## src/rtl/vs_tdm_demux.sv

```systemverilog
// Time-division demultiplexer: gathers CHANNELS consecutive words following a
// start-of-frame marker into slot registers and offers the frame as one parallel bus.
module vs_tdm_demux #(
    parameter int WIDTH    = 4,
    parameter int CHANNELS = 4
) (
    input  logic                      clk,
    input  logic                      rst_n,
    input  logic                      in_valid,
    output logic                      in_ready,
    input  logic                      in_sof,
    input  logic [WIDTH-1:0]          in_data,
    output logic                      out_valid,
    input  logic                      out_ready,
    output logic [CHANNELS*WIDTH-1:0] out_data,
    output logic                      sync_err
);

    localparam int CW = (CHANNELS > 1) ? $clog2(CHANNELS) : 1;
    localparam logic [CW-1:0] LAST = CW'(CHANNELS - 1);
    localparam logic [CW-1:0] ONE  = CW'(1);

    typedef enum logic [1:0] {
        HUNT    = 2'd0,
        COLLECT = 2'd1,
        HOLD    = 2'd2
    } state_t;

    state_t            state;
    state_t            state_nxt;
    logic [CW-1:0]     cnt;
    logic [CW-1:0]     cnt_nxt;
    logic              wr_en;
    logic [CW-1:0]     wr_idx;
    logic              err_nxt;
    logic              accept;
    logic [WIDTH-1:0]  slot [CHANNELS];

    assign accept = in_valid & in_ready;

    always_ff @(posedge clk) begin
        if (!rst_n) begin
            state    <= HUNT;
            cnt      <= '0;
            sync_err <= 1'b0;
        end else begin
            state    <= state_nxt;
            cnt      <= cnt_nxt;
            sync_err <= err_nxt;
        end
    end

    always_comb begin
        state_nxt = state;
        cnt_nxt   = cnt;
        wr_en     = 1'b0;
        wr_idx    = '0;
        err_nxt   = 1'b0;
        case (state)
            HUNT: begin
                if (accept && in_sof) begin
                    wr_en     = 1'b1;
                    cnt_nxt   = ONE;
                    state_nxt = COLLECT;
                end
            end
            COLLECT: begin
                if (accept) begin
                    wr_en = 1'b1;
                    if (in_sof) begin
                        // Early marker: restart the frame from this word and flag it.
                        cnt_nxt = ONE;
                        err_nxt = 1'b1;
                    end else begin
                        wr_idx = cnt;
                        if (cnt == LAST) begin
                            cnt_nxt   = '0;
                            state_nxt = HOLD;
                        end else begin
                            cnt_nxt = cnt + ONE;
                        end
                    end
                end
            end
            HOLD: begin
                if (out_ready) begin
                    // Handoff edge may also open the next frame so frames run back-to-back.
                    if (accept && in_sof) begin
                        wr_en     = 1'b1;
                        cnt_nxt   = ONE;
                        state_nxt = COLLECT;
                    end else begin
                        state_nxt = HUNT;
                    end
                end
            end
            default: begin
                state_nxt = HUNT;
                cnt_nxt   = '0;
            end
        endcase
    end

    always_comb begin
        out_valid = (state == HOLD);
        in_ready  = (state == HOLD) ? out_ready : 1'b1;
    end

    always_ff @(posedge clk) begin
        if (!rst_n) begin
            for (int k = 0; k < CHANNELS; k++) begin
                slot[k] <= '0;
            end
        end else if (wr_en) begin
            for (int k = 0; k < CHANNELS; k++) begin
                if (wr_idx == CW'(k)) begin
                    slot[k] <= in_data;
                end
            end
        end
    end

    always_comb begin
        out_data = '0;
        for (int k = 0; k < CHANNELS; k++) begin
            out_data[k*WIDTH +: WIDTH] = slot[k];
        end
    end

endmodule
```

## config.mk

```make
export PLATFORM = asap7
export DESIGN_NAME = vs_tdm_demux
export DESIGN_NICKNAME = d
export VERILOG_FILES = /design/src/rtl/vs_tdm_demux.sv
export SDC_FILE = /design/constraint.sdc
export NUM_CORES = 1
export LEC_CHECK = 0
export ABC_CLOCK_PERIOD_IN_PS = 395
export BUFFER_PORTS_ARGS = -buffer_cell BUFx2_ASAP7_75t_R
export CAP_MARGIN = 25
export CORE_MARGIN = 3
export CORE_UTILIZATION = 55
export CORNER = TC
export CTS_BUF_LIST = BUFx8_ASAP7_75t_R
export DETAILED_ROUTE_END_ITERATION = 8
export PLACE_DENSITY_LB_ADDON = 0.12
export SLEW_MARGIN = 20
export SYNTH_ARGS = -nofsm -noshare
export SYNTH_HDL_FRONTEND = slang
export SYNTH_SLANG_ARGS = --single-unit
export TNS_END_PERCENT = 100
```

## constraint.sdc

```tcl
# times in ps, capacitances in fF
create_clock -name clk -period 395 [get_ports clk]
set_input_delay 39.5 -clock clk [delete_from_list [all_inputs] [get_ports clk]]
set_output_delay 39.5 -clock clk [all_outputs]
set_load 5 [all_outputs]
```

[After elaboration in Yosys (flattened, before gate mapping)]
Memories as Yosys holds them, arrays and structs flattened.
Index checks and enable logic that the tools add are counted.
Storage, ports and cells
  memories kept: 1
  bits in writable memories: 16
  bits of input ports: 9
  register bits: 5
  output and inout port bits: 19
  logic and storage cells: 70
Memory list
  slot: words 4, bits a word 4, rd ports 4, clocked after memory_dff 0, write ports 4, RTL line 37  | logic [WIDTH-1:0] slot [CHANNELS];
Operators by class
  add/subtract/negate cells: 1
  bitwise logic cells: 5
  muxes and demuxes: 43
  reduce and logical (&&, ||, !) cells: 6
  equality and inequality tests: 11
Operators with widths (number)
  $mux 2: 13
  $mux 1: 23
  $mux 4: 4
  $pmux 2 s3: 2
  $eq 2x2->1 const B: 4
  $ne 2x2->1 const B: 4
  $reduce_and 5->1: 1
  $eq 2x1->1 const B: 2
  $logic_not 2->1: 2
  $or 1x1->1: 4
  $pmux 1 s3: 1
  $reduce_and 3->1: 1
  $add 2x1->2 const B: 1
  $ne 2x1->1 const B: 1
  $reduce_and 2->1: 1
  $and 1x1->1: 1
  $logic_and 1x1->1: 1

[Logic depth before layout (Yosys ltp)]
Gate-level depths: netlist of the first run.
  depth after elaboration: 11
  depth in mapped cells: 5
  mapped depth without buffers: 4

[Worst setup path after synthesis of the first run]
Ideal clock, no wire load.
  kind: flip-flop to flip-flop
  start: register cnt[0]
  end: memory slot[3][0]
  setup slack: 184.8 ps
  path buffers: 0
  clock period less this slack: 210.2 ps
  arrival: 204.5 ps
  stages on the path, launching flop included: 5
  library setup time: 5.7 ps
  required time: 389.3 ps
  cell sequence: DFFHQNx1 OR2x6 OR5x1 AND3x1 AO21x2
RTL lines
  from (decl): RTL line 31  | logic [CW-1:0] cnt;
  from (signal assigned): RTL line 48  | cnt <= cnt_nxt;
  to (decl): RTL line 37

[Worst setup path after layout of the first run]
  start: register state[0]
  end: output port in_ready
On the way
  word-level cells in the longest chain between the ends: 2
Ends and longest elaborated chain
  from (decl): RTL line 29  | state_t state;
  from (signal assigned): RTL line 47  | state <= state_nxt;
  $eq 2x2->1: RTL line 106  | in_ready = (state == HOLD) ? out_ready : 1'b1;
  $mux 1: RTL line 106
  to (decl): RTL line 10  | output logic in_ready,
No other way between the ends.

==> results.md, run 1 <==
- R2R Setup Slk: 140 ps
- First-pass GRT wire length: 559 um
- Peak VDD IR: 3.423 mV
- CP cell instances: INVx2 > OR3x1 > BUFx2
- Port Buf Inserts: 27
- Required time worst endpoint: 356 ps
- Power Density: 6987 mW/mm2
- Worst setup endpoint: in_ready
- Synthesized instance count: 122
- M2 wire length: 131 um
- Syn avg cell area: 0.1257 um2
- Slew HR: 0.6802
- Int Power: 0.00009740 W
- Register share of total power: 0.518
- Routed M4 length: 41 um
- Die Height: 11.28 um
- Sequential cell area fraction in the yosys report: 0.3992
- RSZ-0062 raised after global routing: no
- # setup viols final: 0
- R2r endpoint: slot[3][1]$_SDFFCE_PN0P_
- Skew-Pair Late Insertion Delay: 45 ps
- First-pass detailed-route iteration total: 4
- Clk sinks: 21
- Cell family with most CP delay: flip-flops
- Leakage: 17.41 nW
- Largest net degree at the start of global routing: 29
- #FFs+latches synth: 21
- Worst reg2reg path depth: 4
- Top cell type's share of synthesized area: 0.3992
- Clk pwr share: 0.366
- Fin util: 0.7216
- Outcome: completed
- Setup bufs post-CTS: 0
- Placer Congestion: 0.5018
- Vias per cell: 6.770
- Mapped Nets: 131
- CTS Hold Bufs: 0
- Final ANT Viol Nets: 0
- Post-CTS sizing: 0
- H-tree Lvls: 1
- Worst min path class: input port to flop
- Fmax: 3450 MHz
- Final wirelength: 357 um
- IO Pins: 28
- Worst setup EP type: output port
- Crit Path Max Fanout: 13
- Total congestion overflow: 0
- Comb power frac: 0.116
- Die area: 127.2 um2
- Stages on worst setup path: 3
- Yosys cell types: 30
- CP Class: flop to output port
- DRC: 0
- Wire per inst: 1.951 um
- Largest cells by area after synthesis: DFFHQNx1 40%, AO21x1 7.4%, AND5x1 6.1%
- Slew @ Worst Pin: 102.3 ps
- Min-delay src: in_data[1]
- Commonest cells in the netlist: 21 x DFFHQNx1, 21 x INVx1, 13 x AO21x1, 8 x AND3x1, 8 x AND5x1
- Tmin final: 289.9 ps
- Routed length on M3: 161 um
- Via count: 1239
- Iteration-0 DRC count of the detailed router: 47
- Switching share of power: 0.2410
- Hold Fails Final Rpt: 0
- Fin nets: 157
- Num CTS Buffers: 3
- Area Overhead vs Synth: 19.77%
- Setup TNS: 0 ps
- Asr flop ratio synth: 0
- Num rows: 18
- Switch Pwr: 0.00003093 W
- Clock root cell: BUFx8
- Reg2reg start: state[1]$_SDFFE_PN0P_
- Tcrit/Tclk final: 0.7338
- Crit-path max cell delay: 94 ps
- DIE WIDTH: 11.28 um
- CTS max path bufs: 2
- Final Skew: 1.685 ps
- GRT Total Usage: 0.03475
- Initial Util: 0.6025
- Share of layout cells above drive strength 1: 0.3946
- Maxcap violations: 0
- Core area: 25.46 um2
- DP Wirelength: 278.4 um
- WP buf/inv: 2
- Mapped cell area: 15.34 um2
- N_diodes: 0
- Crit. Startpoint: state[0]$_SDFFE_PN0P_
- TritonCTS clock tree: built
- Leading area contributor after synthesis: DFFHQNx1
- Count of final max-slew check failures: 0
- Most used DFF post-synth: DFFHQNx1
- Ys Warns: 1
- Finished Cell Area: 18.37 um2
- Slowest CP cell: DFFHQNx1
- Reg clk slew, reported paths: 16 ps
- Arr. time, crit path: 250 ps
- Worst setup SP type: flop
- Vias in the first global route: 1134
- Post-place instance area: 17.79 um2
==> registers in the layout, summed over array words and instances, names as in the netlist <==
| register | cells |
|---|---|
| state | 2 |
| cnt | 2 |
| slot | 16 |
| sync_err | 1 |
==> worst reg2reg max path, stage by stage (launching register included) <==
cell	delay [ps]
DFFHQNx1	92
INVx1	40
OR5x1	67
AND3x1	28
AO21x2	25
==> worst min path at each step <==
stage                               end  slack (ps)  cells past startpoint
2_1_floorplan       sync_err$_SDFF_PN0_          43                      1
3_3_place_gp   slot[1][3]$_SDFFCE_PN0P_          71                      2
3_5_place_dp   slot[2][1]$_SDFFCE_PN0P_          71                      2
4_1_cts        slot[2][1]$_SDFFCE_PN0P_          21                      2
5_1_grt        slot[2][1]$_SDFFCE_PN0P_          21                      2
6_report       slot[2][1]$_SDFFCE_PN0P_          21                      2
==> final cells by class <==
| type | count | area, um2 |
|---|---|---|
| clock buffers | 3 | 0.5249 |
| clock inverters | 1 | 0.05832 |
| fillers | 142 | 7.086 |
| inverters | 23 | 1.035 |
| multi-input cells | 72 | 7.611 |
| flip-flops and latches | 21 | 6.124 |
| well taps | 36 | 1.050 |
| repair buffers | 27 | 1.968 |
==> cell families (layout without fill, tap and decap cells) <==
kind of cell | count (synthesis) | count (layout) | share of synthesized area
AOI/OAI and AO/OA | 32 | 32 | 0.2329
and+or+nand+nor | 40 | 40 | 0.2633
buffers and inverters | 29 | 54 | 0.1046
DFF | 21 | 21 | 0.3992
==> placed cells by master (no fill, tap or decap) <==
cell and n:
AND2x2 7, AND3x1 8, AND4x1 2, AND4x2 1, AND5x1 8, AO211x2 1
AO21x1 13, AO21x2 4, AO31x2 1, AO32x1 1, AOI211x1 1, AOI21x1 1
BUFx2 27, BUFx8 3, DFFHQNx1 21, INVx1 21, INVx2 3, NAND2x1 2
NOR2x1 3, OA211x2 5, OA21x2 3, OAI21x1 1, OAI22x1 1, OR2x6 1
OR3x1 2, OR4x1 1, OR4x2 2, OR5x1 3
==> metal layers <==
metal,global-route usage,vias up,part of all wire
M7,0,-,0
M6,0,0,0
M5,0.01578,0,0.062
M4,0.01724,18,0.11
M3,0.06325,92,0.45
M2,0.07354,645,0.37
M1,-,484,-
==> power by group through the flow <==
stage / registers, W / clock network, W / logic [W]
2_1_floorplan: 0.0000680 / 0 / 0.0000122
3_3_place_gp: 0.0000685 / 0 / 0.0000147
3_5_place_dp: 0.0000686 / 0 / 0.0000149
4_1_cts: 0.0000665 / 0.0000472 / 0.0000149
5_1_grt: 0.0000665 / 0.0000491 / 0.0000155
6_report: 0.0000665 / 0.0000470 / 0.0000149
==> through the flow <==
step | cells | power [W] | hold slack, ps | setup WS [ps]
2_1_floorplan | 122 | 0.00008013 | 42.72 | 184.8
3_3_place_gp | 179 | 0.00008324 | 70.81 | 147.5
3_5_place_dp | 179 | 0.00008342 | 70.75 | 142.3
4_1_cts | 183 | 0.0001286 | 20.79 | 106.9
5_1_grt | 183 | 0.0001312 | 20.59 | 98.77
6_report | 183 | 0.0001284 | 21.04 | 105.1
Power figures use the tool's default switching activity.
==> run 2, diff against run 1 <==
ABC_CLOCK_PERIOD_IN_PS = 240   (was 395)
CORE_UTILIZATION = 50   (was 55)
clock period = 240 ps   (was 395 ps; I/O delays follow)
==> run 2 against run 1 <==
Clock-buffer cell count is the same. Largest cell class unchanged. Cell area grew 3.7%. Flip-flop and latch count is the same. Die area grew 4.6%. Critical endpoint unchanged.
==> results.md, run 2 (same netlist as run 1, synthesis figures left out) <==
- Outcome: completed
- Slowest CP cell: DFFHQNx2
- GRT M4 Usage: 0.02158 (+0.004343)
- GRT Total Usage: 0.03159 (-0.003155)
- Worst reg2reg path depth: 5 (+1)
- Leakage: 18.50 nW (+6.3%)
- H-tree Lvls: 1 (unchanged)
- Total power: 0.0002136 W (+66%)
- RSZ-0062 raised after global routing: no
- Fin nets: 164 (+4.5%)
- IO Pins: 28 (unchanged)
- Core area: 28.26 um2 (+11%)
- GR peak layer: M2
- TritonCTS clock tree: built
- Post-place instance area: 18.37 um2 (+3.3%)
- Finished Cell Area: 19.06 um2 (+3.7%)
- Vias in the first global route: 1133 (-0.088%)
- Arr. time, crit path: 209 ps (-41 ps)
- WP buf/inv: 3 (+1)
- Maxcap violations: 0 (unchanged)
- DRC: 0 (unchanged)
- Stages on worst setup path: 4 (+1)
- Worst setup SP type: flop
- Most frequent cells in the layout: 27 x BUFx2, 21 x INVx1, 20 x DFFHQNx1
- Required time worst endpoint: 216 ps (-139 ps)
- Via count: 1199 (-3.2%)
- Routed M4 length: 42 um (+2.4%)
- Cell family with most CP delay: buffers and inverters
- Crit Path Max Fanout: 5 (-8)
- Iteration-0 DRC count of the detailed router: 33 (-30%)
- First-pass detailed-route iteration total: 2 (-2)
- CP Class: flop to output port
- Largest net degree at the start of global routing: 28 (-3.4%)
- Largest regs: slot: 16 flops, cnt: 2 flops, state: 2 flops
- Die area: 133.1 um2 (+4.6%)
- Worst setup EP type: output port
- Power Density: 11210 mW/mm2 (+60%)
- Hold Fails Final Rpt: 0 (unchanged)
- Tmin final: 233.1 ps
- Peak VDD IR: 5.861 mV (+71%)
- Biggest register: slot
- Port Buf Inserts: 27 (unchanged)
- Vias per cell: 6.245 (-7.8%)
- Num rows: 19 (+1)
- Clock root cell: BUFx8
- N_diodes: 0 (unchanged)
- CTS max path bufs: 2 (unchanged)
- Worst min path class: input port to flop
- Fmax: 4290 MHz
- Slew @ Worst Pin: 57.35 ps (-44.99 ps)
- Fillers: 166 (+17%)
- First-pass GRT wire length: 552 um (-1.3%)
- Total congestion overflow: 0 (unchanged)
- Final wirelength: 364 um (+2.0%)
- Setup TNS: 0 ps (unchanged)
- Final ANT Viol Nets: 0 (unchanged)
- Num CTS Buffers: 3 (unchanged)
- Wire per inst: 1.896 um (-2.8%)
- Clk sinks: 21 (unchanged)
- DP Wirelength: 289.2 um (+3.9%)
- Count of final max-slew check failures: 0 (unchanged)
- Routed length on M3: 164 um (+1.9%)
- Die Height: 11.54 um (+2.3%)
- Share of layout cells above drive strength 1: 0.4286 (+0.03401)
- CTS Hold Bufs: 0 (unchanged)
- Crit-path max cell delay: 60 ps (-34 ps)
- Skew-Pair Late Insertion Delay: 45 ps (about the same)
- Initial Util: 0.5428 (-0.05968)
- Min-Delay Path Depth: 2 (unchanged)
- Final Skew: 2.205 ps (+0.5194 ps)
- Reg clk slew, reported paths: 16 ps (about the same)
- Area Overhead vs Synth: 24.24%
- M3 usage: 0.05907 (-0.004180)
- DIE WIDTH: 11.54 um (+2.3%)
- Max FFs per register: 16 (unchanged)
- Slew HR: 0.8208 (+0.1406)
- Most common cell after layout, fill and taps aside: BUFx2
- M2 wire length: 139 um (+6.1%)
- Fin Hold WS: 5.786 ps (-15.25 ps)
- Global Route M2 Usage: 0.06269 (-0.01085)
- # setup viols final: 0 (unchanged)
- CP cell instances: INVx2 > BUFx3 > OR3x1 > BUFx2
- Tcrit/Tclk final: 0.9712
- Placer Congestion: 0.4933 (-1.7%)
==> run 2: cell types whose count changed in the layout (fill, tap and decap cells not counted) <==
cell      previous run  this run
BUFx3                0         7
DFFHQNx1            21        20
DFFHQNx2             0         1
==> run 2: through the flow <==
step                        util  std cells  worst slack (ps)
after floorplan                -        122             29.82
after global placement    0.6502        187             27.59
after detailed placement  0.6502        187             21.09
after CTS                 0.6744        192             7.539
after global routing      0.6744        192             1.366
final                     0.6744        192             6.921
==> run 2: final cells by class <==
cell class	count	area, um2	area share
clock buffer	3	0.5249	0.02754
clock inverter	1	0.05832	0.003060
inverter	23	1.035	0.05432
multi-input combinational	72	7.611	0.3994
sequential	21	6.138	0.3221
tap	38	1.108	0.05815
timing repair buffer	34	2.581	0.1354
==> run 2: layer usage <==
metal  vias to the layer above  part of all wire
M2                         620              0.38
M4                          13              0.12
M5                           0             0.047
M6                           0                 0
M1                         498                 -
M3                          68              0.45
M7                           -                 0
==> run 2: power by group <==
part           internal, W  switching (W)  leakage (nW)
Sequential        0.000107     0.00000105          4.68
Combinational    0.0000121      0.0000170          13.1
Clock            0.0000437      0.0000327         0.767
Total             0.000163      0.0000508          18.5
==> run 2: worst paths after layout <==
kind,start,to,slack (ps)
max,state[0]$_SDFFE_PN0P_,in_ready,7
max reg2reg,state[0]$_SDFFE_PN0P_,slot[0][1]$_SDFFCE_PN0P_,19
min reg2reg,slot[1][1]$_SDFFCE_PN0P_,slot[1][1]$_SDFFCE_PN0P_,77
min,in_data[3],slot[2][3]$_SDFFCE_PN0P_,6
==> run 2: repair_timing <==
| item | in CTS | in global routing |
|---|---|---|
| setup buffers | 1 | 0 |
| gates resized for setup | 1 | 0 |
| endpoints found under the setup margin | 1 | 0 |
